===== config.mk =====
export PLATFORM = asap7
export DESIGN_NAME = mano_timing_sequencer
export DESIGN_NICKNAME = d
export VERILOG_FILES = /design/src/rtl/mano_timing_sequencer.sv
export SDC_FILE = /design/constraint.sdc
export NUM_CORES = 1
export LEC_CHECK = 0
export BUFFER_PORTS_ARGS = -buffer_cell BUFx2_ASAP7_75t_R
export CAP_MARGIN = 20
export CORE_ASPECT_RATIO = 1.75
export CORE_MARGIN = 1
export CORE_UTILIZATION = 25
export CORNER = BC
export DETAILED_ROUTE_END_ITERATION = 6
export MAX_ROUTING_LAYER = M5
export PLACE_DENSITY_LB_ADDON = 0.12
export SLEW_MARGIN = 20
export SYNTH_ARGS = -nofsm -noshare
export SYNTH_HDL_FRONTEND = slang
export SYNTH_SLANG_ARGS = --single-unit
export TNS_END_PERCENT = 30

===== constraint.sdc =====
# times in ps, capacitances in fF
create_clock -name clk -period 340 [get_ports clk]
set_input_delay 68 -clock clk [delete_from_list [all_inputs] [get_ports clk]]
set_output_delay 68 -clock clk [all_outputs]
set_load 1 [all_outputs]

===== src/rtl/mano_timing_sequencer.sv =====
`default_nettype none
// ============================================================================
//  Module      : mano_timing_sequencer
//  Description : Sequence counter and run control for the basic-computer
//                control unit. Produces one-hot timing t0..t7, latches the
//                instruction class (q1..q3) at the end of t2, sizes each
//                instruction to its class and counts retired instructions.
//  Ports       :
//    clk          rising-edge clock
//    reset_n      asynchronous active-low reset
//    start        level, IDLE -> RUN (wins over step)
//    halt         level, stop at the next instruction boundary
//    step         level, IDLE -> STEP (one instruction)
//    stall        freeze the sequence (memory wait)
//    opcode[1:0]  class field sampled on the unstalled edge ending t2
//    t[7:0]       one-hot timing, zero when not running
//    q1,q2,q3     latched instruction class
//    running      high in RUN or STEP
//    instr_done   high during the final timing step (unstalled)
//    illegal      pulse during t3 of an illegal (00) opcode
//    instr_count  retired instructions, wraps modulo 2^CNT_W
//  Revision    : 1.0 - initial release
// ============================================================================
module mano_timing_sequencer #(
    parameter int CNT_W = 16
) (
    input  logic             clk,
    input  logic             reset_n,
    input  logic             start,
    input  logic             halt,
    input  logic             step,
    input  logic             stall,
    input  logic [1:0]       opcode,
    output logic [7:0]       t,
    output logic             q1,
    output logic             q2,
    output logic             q3,
    output logic             running,
    output logic             instr_done,
    output logic             illegal,
    output logic [CNT_W-1:0] instr_count
);

    typedef enum logic [1:0] {
        S_IDLE = 2'd0,
        S_RUN  = 2'd1,
        S_STEP = 2'd2
    } state_t;

    localparam logic [CNT_W-1:0] c_cnt_one = {{(CNT_W-1){1'b0}}, 1'b1};

    state_t           r_state, w_state_nxt;
    logic [2:0]       r_sc, w_sc_nxt;
    logic [2:0]       r_q, w_q_nxt;          // {q3, q2, q1}
    logic             r_halt_pending, w_halt_pending_nxt;
    logic [CNT_W-1:0] r_count, w_count_nxt;
    logic             w_active;
    logic             w_last;
    logic [2:0]       w_decode;

    always_ff @(posedge clk or negedge reset_n) begin
        if (!reset_n) begin
            r_state        <= S_IDLE;
            r_sc           <= 3'd0;
            r_q            <= 3'b000;
            r_halt_pending <= 1'b0;
            r_count        <= '0;
        end else begin
            r_state        <= w_state_nxt;
            r_sc           <= w_sc_nxt;
            r_q            <= w_q_nxt;
            r_halt_pending <= w_halt_pending_nxt;
            r_count        <= w_count_nxt;
        end
    end

    always_comb begin
        case (opcode)
            2'b01:   w_decode = 3'b001;
            2'b10:   w_decode = 3'b010;
            2'b11:   w_decode = 3'b100;
            default: w_decode = 3'b000;
        endcase
    end

    always_comb begin
        w_state_nxt        = r_state;
        w_sc_nxt           = r_sc;
        w_q_nxt            = r_q;
        w_halt_pending_nxt = r_halt_pending;
        w_count_nxt        = r_count;
        t                  = 8'h00;
        running            = 1'b0;
        instr_done         = 1'b0;
        illegal            = 1'b0;
        w_active           = (r_state == S_RUN) || (r_state == S_STEP);
        w_last             = 1'b0;

        if (w_active) begin
            running = 1'b1;
            t       = 8'd1 << r_sc;
            // An empty class at t3 is an illegal opcode; it retires there too.
            w_last  = ((r_sc == 3'd3) && (r_q[0] || (r_q == 3'b000))) ||
                      ((r_sc == 3'd5) && r_q[1]) ||
                      ((r_sc == 3'd7) && r_q[2]);
        end

        // halt is captured even while stalled so it is never lost.
        if ((r_state == S_RUN) && halt) begin
            w_halt_pending_nxt = 1'b1;
        end

        case (r_state)
            S_IDLE: begin
                if (start) begin
                    w_state_nxt = S_RUN;
                end else if (step) begin
                    w_state_nxt = S_STEP;
                end
            end
            S_RUN, S_STEP: begin
                if (!stall) begin
                    if (w_last) begin
                        instr_done         = 1'b1;
                        illegal            = (r_q == 3'b000);
                        w_sc_nxt           = 3'd0;
                        w_q_nxt            = 3'b000;
                        w_count_nxt        = r_count + c_cnt_one;
                        w_halt_pending_nxt = 1'b0;
                        if ((r_state == S_STEP) || r_halt_pending || halt) begin
                            w_state_nxt = S_IDLE;
                        end else begin
                            w_state_nxt = S_RUN;
                        end
                    end else begin
                        w_sc_nxt = r_sc + 3'd1;
                        if (r_sc == 3'd2) begin
                            w_q_nxt = w_decode;
                        end
                    end
                end
            end
            default: begin
                w_state_nxt = S_IDLE;
            end
        endcase
    end

    assign q1          = r_q[0];
    assign q2          = r_q[1];
    assign q3          = r_q[2];
    assign instr_count = r_count;

endmodule
`default_nettype wire


==> flow_metrics.tcl, run 1 <==
set metrics [dict create \
    io_pins 38 \
    gp_congestion 0.546 \
    dpl.hpwl_um 340 \
    worst_pin_slew_ps 85.5 \
    port_buffers 37 \
    postCtsHoldBufs 0 \
    post-route-util 0.331 \
    setup.worst_path.class "reg -> out" \
    crit_path_cell_trace "OR2x2, AO221x2, AO21x2, INVx2, AND4x1, BUFx2" \
    cp-end-kind "primary output" \
    async_flop_share 1.00 \
    path_clk_slew_ps 20 \
    yosys_warnings 1 \
    antenna_left 0 \
    first_pass_iters 2 \
    yosysUniqueCellTypes 26 \
    cts.repair.resized 0 \
    grt_pass1_wl_um 734 \
    syn-instance-count 145 \
    yosysTopAreaCellShare 0.455 \
    fin_crit_ps 297 \
    peakVddDrop_uv 2700 \
    slew_viol_final 0 \
    fmax_mhz 3370 \
    timing.max_cap.violations 0 \
    first_iter_violations 6 \
    syn_area_um2 20.8 \
    crit_required_ps 272 \
    cp_top_family "flip-flops" \
    hold_class "in -> async" \
    cts_tree "built" \
    htreeDepth 1 \
    nets 215 \
    final_layout_size_suffix_gt1_frac 0.345 \
    synth_top_cell_by_area "DFFASRHQNx1" \
    status "finished clean" \
    synthTopCellsByCount "29 x INVx1, 25 x DFFASRHQNx1, 10 x AND3x1" \
    syn_avg_cell_area_um2 0.144 \
    relSlewSlack 0.733 \
    routed-via-count 1439 \
    wl_per_cell_um 1.48 \
    postCtsSetupRepairBufs 0 \
    synth_seq_cells 25 \
    cp_slowest_cell "DFFASRHQNx1" \
    diodes 0 \
    grt_pass1_vias 1509 \
    start_util 0.256 \
    hold_violations 0 \
    rsz0062_at_grt "false" \
    setup_viol_count_final 0 \
    die_w_um 8.90 \
    wl_um 434 \
    core_area_um2 81.5 \
    final.setup_skew_ps 1.98 \
    power_density_mw_per_mm2 20300 \
    grt_overflow 0 \
    crit_buf_inv 2 \
    synth.yosys.seq_area_share 0.455 \
    clock_latency_ps 41 \
    arrival_ps 229 \
    dieHeight_um 14.1 \
    clock-root-buffer "BUFx4" \
    start_kind "register" \
    p_leak_uw 0.0126 \
    area_growth_pct 29.5 \
    grt_start_max_net_pins 26 \
    drc_errors 0 \
    fin_setup_tns_ps 0 \
    rows 44 \
    finalCritPeriodShare 0.873 \
    via_per_inst 4.89 \
    clockBufferDepth 2 \
    grt.total_usage 0.0613 \
    crit_path_max_incr_delay_ps 64 \
    dieArea_um2 125 \
    synthTopCellsByArea "DFFASRHQNx1 45%, XNOR2x2 6.9%, INVx1 6.1%, XNOR2x1 5.0%, OR4x1 4.4%" \
    numCtsBuffers 3 \
    clock-sinks 25 \
    yosysMostFrequentCell "INVx1" \
    worst-path-max-fanout 8 \
    ys.flop_type "DFFASRHQNx1" \
]
[report_power, final]
group          switching, µW  leakage (µW)  internal [µW]  total [µW]
registers               57.5       0.00297            160         218
logic                    126       0.00934            146         272
clock network           34.1      0.000272           25.1        59.2
[worst reg2reg max path, stage delays in order, from the launching register on]
cell         delay (ps)
DFFASRHQNx1          64
OR2x2                28
AO221x2              30
AO21x2               22
BUFx3                25
OR3x1                31
XNOR2x2              22
[path summary, 6_finish.rpt]
check                                     start         endpoint  slack (ps)  cells after the start
worst min register to register  instr_count[15]  instr_count[15]          42                      2
max in group asynchronous               reset_n           r_q[0]         285                      1
min in group clk                instr_count[15]  instr_count[15]          42                      2
worst max-delay path                    r_sc[1]          illegal          43                      6
worst max register to register          r_sc[1]   instr_count[6]         106                      6
worst min-delay path                    reset_n   instr_count[3]          38                      1
[final cells by class]
type	count	area (µm²)
clock buffer	4	0.379
timing repair buffer	38	2.78
multi-input combinational	83	9.32
tap	88	2.57
fill	448	54.5
sequential	25	9.48
inverter	31	1.39
tie	25	1.09
[registers in the layout, indices dropped and copies added, names as in the netlist]
register / flops
instr_count: 16
r_sc: 3
r_halt_pending: 1
r_state: 2
r_q: 3
[through the flow]
step | power, µW | worst slack [ps] | area (µm²) | std cells | hold WS (ps)
floorplan | 432 | 91.1 | 21.9 | 169 | 42.3
global placement | 497 | 91.8 | 26.6 | 290 | 42.1
detailed placement | 496 | 90.3 | 26.6 | 290 | 42.1
CTS | 556 | 42.8 | 27.0 | 294 | 38.6
global route | 576 | 35.3 | 27.0 | 294 | 38.9
finish | 548 | 43.1 | 27.0 | 294 | 38.2
[cell usage in the layout (no fill, tap or decap), types with 2 or more instances in the layout]
| master | n |
|---|---|
| TIEHIx1 | 25 |
| OR4x1 | 9 |
| AND4x1 | 5 |
| AO21x1 | 5 |
| OAI21x1 | 3 |
| NAND2x1 | 4 |
| XNOR2x2 | 9 |
| BUFx2 | 38 |
| AND3x1 | 10 |
| INVx1 | 29 |
| INVx2 | 2 |
| AND2x2 | 5 |
| XNOR2x1 | 6 |
| DFFASRHQNx1 | 25 |
| BUFx4 | 3 |
| OR5x1 | 2 |
| OA21x2 | 6 |
| OR2x2 | 4 |
| OR3x1 | 9 |
[per-layer routing]
layer / routed length, µm / vias up / track usage
M1: - / 562 / -
M2: 153 / 806 / 0.0889
M3: 239 / 54 / 0.105
M4: 26 / 17 / 0.0153
M5: 14 / 0 / 0.0176
M6: 0 / 0 / -
M7: 0 / - / -
[logic make-up (layout without fill, tap and decap cells)]
logic type | after synthesis | after routing | share of synthesized area
AO/OA/AOI/OAI | 19 | 19 | 0.109
XOR/XNOR | 15 | 15 | 0.120
buffers and inverters | 36 | 73 | 0.0965
flip-flops | 25 | 25 | 0.455
other | 1 | 25 | 0.00210
AND/OR/NAND/NOR | 49 | 49 | 0.218
Note: power is estimated with default switching activity, not from simulation.
==> run 2, diff against run 1 <==
GPL_TIMING_DRIVEN = 0   (was default)
SETUP_SLACK_MARGIN = 15.0   (was default)
==> flow_metrics.tcl, run 2 (synthesis results as in run 1) <==
set metrics [dict create \
    grt.total_usage 0.0594 \
    grt_overflow 0 \
    clock-sinks 25 \
    critPathCapture "illegal" \
    regArea_um2 9.48 \
    start_kind "register" \
    htreeDepth 1 \
    reg2reg_to "instr_count[6]" \
    place_area_um2 27.2 \
    crit_path_max_incr_delay_ps 45 \
    timing.max_cap.violations 0 \
    finalCritPeriodShare 0.916 \
    cp-end-kind "primary output" \
    area_growth_pct 33.7 \
    p_leak_uw 0.0136 \
    mostFrequentLayoutCells "38 x BUFx2, 29 x INVx1, 25 x DFFASRHQNx1, 25 x TIEHIx1, 10 x AND3x1" \
    final.setup_skew_ps 2.02 \
    via_per_inst 4.85 \
    die_w_um 8.90 \
    antenna_left 0 \
    worst_pin_slew_ps 89.7 \
    clock_latency_ps 41 \
    status "finished clean" \
    hold_class "in -> async" \
    port_buffers 37 \
    r2r_setup_slack_ps 129 \
    cp_slowest_cell "DFFASRHQNx1" \
    crit_start "r_sc[1]" \
    cp.depth 8 \
    drc_errors 0 \
    grt_pass1_vias 1451 \
    fmax_mhz 3210 \
    path_clk_slew_ps 20 \
    r2r_cells 7 \
    crit_required_ps 272 \
    gp_congestion 0.559 \
    fin_setup_tns_ps 0 \
    layout_commonest_cell "BUFx2" \
    largest_reg_flops 16 \
    power_density_mw_per_mm2 21100 \
    multiInputGateArea_um2 9.32 \
    first_iter_violations 16 \
    setup.worst_path.class "reg -> out" \
    first_pass_iters 3 \
    dpl.hpwl_um 343 \
    fillers 427 \
    cts_tree "built" \
    rows 44 \
    power_uw 589 \
    rsz0062_at_grt "false" \
    crit_buf_inv 4 \
    reg2reg_from "r_sc[1]" \
    start_util 0.256 \
    relSlewSlack 0.720 \
    numCtsBuffers 3 \
    wl_um 439 \
    worst-path-max-fanout 10 \
    nets 221 \
    io_pins 38 \
    arrival_ps 244 \
    clockBufferDepth 2 \
    setup_viol_count_final 0 \
    peakVddDrop_uv 2600 \
    clock-root-buffer "BUFx4" \
    fin_crit_ps 312 \
    cp_top_family "buffers and inverters" \
    dieArea_um2 125 \
    grt_start_max_net_pins 26 \
    dieHeight_um 14.1 \
    slew_viol_final 0 \
    grt_pass1_wl_um 701 \
    wl_per_cell_um 1.46 \
    final_layout_size_suffix_gt1_frac 0.363 \
    hold_violations 0 \
    design_area_um2 27.9 \
    routed-via-count 1456 \
    crit_path_cell_trace "BUFx6f, OR2x2, AO221x2, AO21x2, BUFx4f, INVx2, AND4x1, BUFx2" \
    postCtsHoldBufs 0 \
    core_area_um2 81.5 \
    diodes 0 \
]
[run 2: worst reg2reg max path: stages (launching register included)]
cell and delay [ps]:
DFFASRHQNx1 45, BUFx6f 18, OR2x2 19, AO221x2 30, AO21x2 23, BUFx6f 16
OR3x1 25, XNOR2x2 22
[run 2: area by class of cell]
type | instances | area share
buffer | 5 | 0.0225
clock buffer | 4 | 0.0194
inverter | 31 | 0.0497
multi-input combinational | 83 | 0.334
sequential | 25 | 0.340
tap | 88 | 0.0921
tie | 25 | 0.0392
timing repair buffer | 39 | 0.103
[run 2: repair_timing]
item | in CTS | in global routing
setup buffers | 0 | 2
endpoints found under the setup margin | 0 | 1
resized for setup | 0 | 0
[run 2: how the worst min path moves through the flow]
stage,from,to,slack [ps],depth (start not counted)
2_1_floorplan,instr_count[15],instr_count[15],42,2
3_3_place_gp,instr_count[15],instr_count[15],42,2
3_5_place_dp,instr_count[15],instr_count[15],42,2
4_1_cts,reset_n,instr_count[14],38,1
5_1_grt,reset_n,instr_count[13],37,1
6_report,reset_n,instr_count[13],34,1
[run 2: report_power, final]
group	switching (µW)	total, µW	internal [µW]
logic	142	307	165
registers	46.0	206	160
clock network	35.0	76.2	41.1
[run 2: per-stage QoR]
step / hold WS (ps) / setup WS [ps] / util / std cells
2_1_floorplan: 42.3 / 91.1 / - / 169
3_3_place_gp: 42.1 / 60.4 / 0.333 / 294
3_5_place_dp: 42.1 / 65.7 / 0.333 / 294
4_1_cts: 38.0 / 15.8 / 0.340 / 298
5_1_grt: 36.5 / 20.3 / 0.342 / 300
6_report: 34.5 / 28.5 / 0.342 / 300
[run 2: routing by layer]
metal / track usage / up-vias / share of wire / wire length [µm]
M7: - / - / 0 / 0
M6: - / 0 / 0 / 0
M5: 0.0193 / 0 / 0.041 / 18
M4: 0.0100 / 20 / 0.046 / 20
M3: 0.101 / 59 / 0.54 / 237
M2: 0.0892 / 803 / 0.37 / 162
M1: - / 574 / - / -
==> run 3, diff against run 2 <==
MAX_ROUTING_LAYER = default   (was M5)
==> flow_metrics.tcl, run 3 (synthesis results as in run 1) <==
set metrics [dict create \
    slew_viol_final 0 \
    largest_reg_flops 16 \
    hold_class "in -> async" \
    setup_ws_ps 23.6 \
    worst_pin_slew_ps 87.9 \
    clockBufferDepth 2 \
    place_area_um2 27.2 \
    p_leak_uw 0.0136 \
    fin_crit_ps 316 \
    wl_per_cell_um 1.46 \
    clock-sinks 25 \
    status "finished clean" \
    area_growth_pct 33.7 \
    drc_errors 0 \
    finalCritPeriodShare 0.931 \
    crit_start "r_sc[2]" \
    reg2reg_to "instr_count[6]" \
    cts_tree "built" \
    port_buffers 37 \
    numCtsBuffers 3 \
    timing.max_cap.violations 0 \
    relSlewSlack 0.725 \
    clock_latency_ps 41 \
    nets 221 \
    wl_m2_um 151 \
    die_w_um 8.90 \
    worst-path-max-fanout 10 \
    grt_overflow 0 \
    routed-via-count 1454 \
    grt.total_usage 0.0456 \
    setup_viol_count_final 0 \
    htreeDepth 1 \
    clock-root-buffer "BUFx4" \
    via_per_inst 4.85 \
    mostFrequentLayoutCells "38 x BUFx2, 29 x INVx1, 25 x DFFASRHQNx1, 25 x TIEHIx1, 10 x AND3x1" \
    io_pins 38 \
    power_density_mw_per_mm2 21100 \
    grt_pass1_wl_um 703 \
    final_layout_size_suffix_gt1_frac 0.363 \
    r2r_setup_slack_ps 124 \
    rows 44 \
    path_clk_slew_ps 20 \
    dieArea_um2 125 \
    gp_congestion 0.505 \
    rsz0062_at_grt "false" \
    wl_m4_um 30 \
    crit_required_ps 272 \
    core_area_um2 81.5 \
    antenna_left 0 \
    peakVddDrop_uv 2600 \
    start_kind "register" \
    wl_um 439 \
    grt_pass1_vias 1445 \
    design_area_um2 27.9 \
    routed-wl-m3_um 243 \
    layout_commonest_cell "BUFx2" \
    dpl.hpwl_um 343 \
    setup.worst_path.class "reg -> out" \
    fmax_mhz 3160 \
    final.setup_skew_ps 1.98 \
    first_iter_violations 11 \
    reg2reg_from "r_sc[2]" \
    hold_violations 0 \
    cp-end-kind "primary output" \
    fin_setup_tns_ps 0 \
    first_pass_iters 3 \
    grt_start_max_net_pins 26 \
    arrival_ps 248 \
    dieHeight_um 14.1 \
    diodes 0 \
    place_ws_ps 65.8 \
    r2r_cells 6 \
    start_util 0.256 \
]
[run 3: cell counts in the layout (fill, tap and decap cells not counted)]
Identical to the previous run, type by type.
[run 3: worst max-delay path, cell delays in order, from the launching register on]
cell and delay [ps]:
DFFASRHQNx1 57, INVx1 25, AO221x2 35, AO21x2 23, BUFx4f 19, INVx2 10, AND4x1 22, BUFx2 14
[run 3: repair_timing]
item,in CTS,in global routing
setup endpoints to repair,0,1
gates resized for setup,0,0
setup buffers,0,2
hold buffers,0,0
[run 3: how the worst max path moves through the flow]
stage,cells past startpoint,to
after global placement,7,illegal
after global routing,7,illegal
after detailed placement,7,illegal
after floorplan,6,illegal
final,7,illegal
after CTS,7,illegal
[run 3: final cells by class]
class	instances	area [µm²]
timing repair buffer	39	2.87
clock buffer	4	0.539
fill	425	53.6
inverter	31	1.39
tap	88	2.57
buffer	5	0.627
sequential	25	9.48
tie	25	1.09
multi-input combinational	83	9.32
[run 3: per-layer routing]
layer,track usage,part of all wire
M7,0,0
M2,0.0840,0.34
M6,0,0
M4,0.0160,0.068
M5,0.0172,0.032
M3,0.103,0.55
[run 3: power by group]
group | leakage (µW) | total [µW] | switching [µW] | internal, µW
logic | 0.0102 | 306 | 141 | 165
registers | 0.00297 | 207 | 46.7 | 160
clock network | 0.000457 | 76.2 | 35.1 | 41.1
[run 3: stage by stage]
step	power, µW	hold slack [ps]	util	instances
2_1_floorplan	432	42.3	-	169
3_3_place_gp	515	42.0	0.333	294
3_5_place_dp	513	42.1	0.333	294
4_1_cts	590	38.0	0.340	298
5_1_grt	616	36.5	0.342	300
6_report	589	35.4	0.342	300
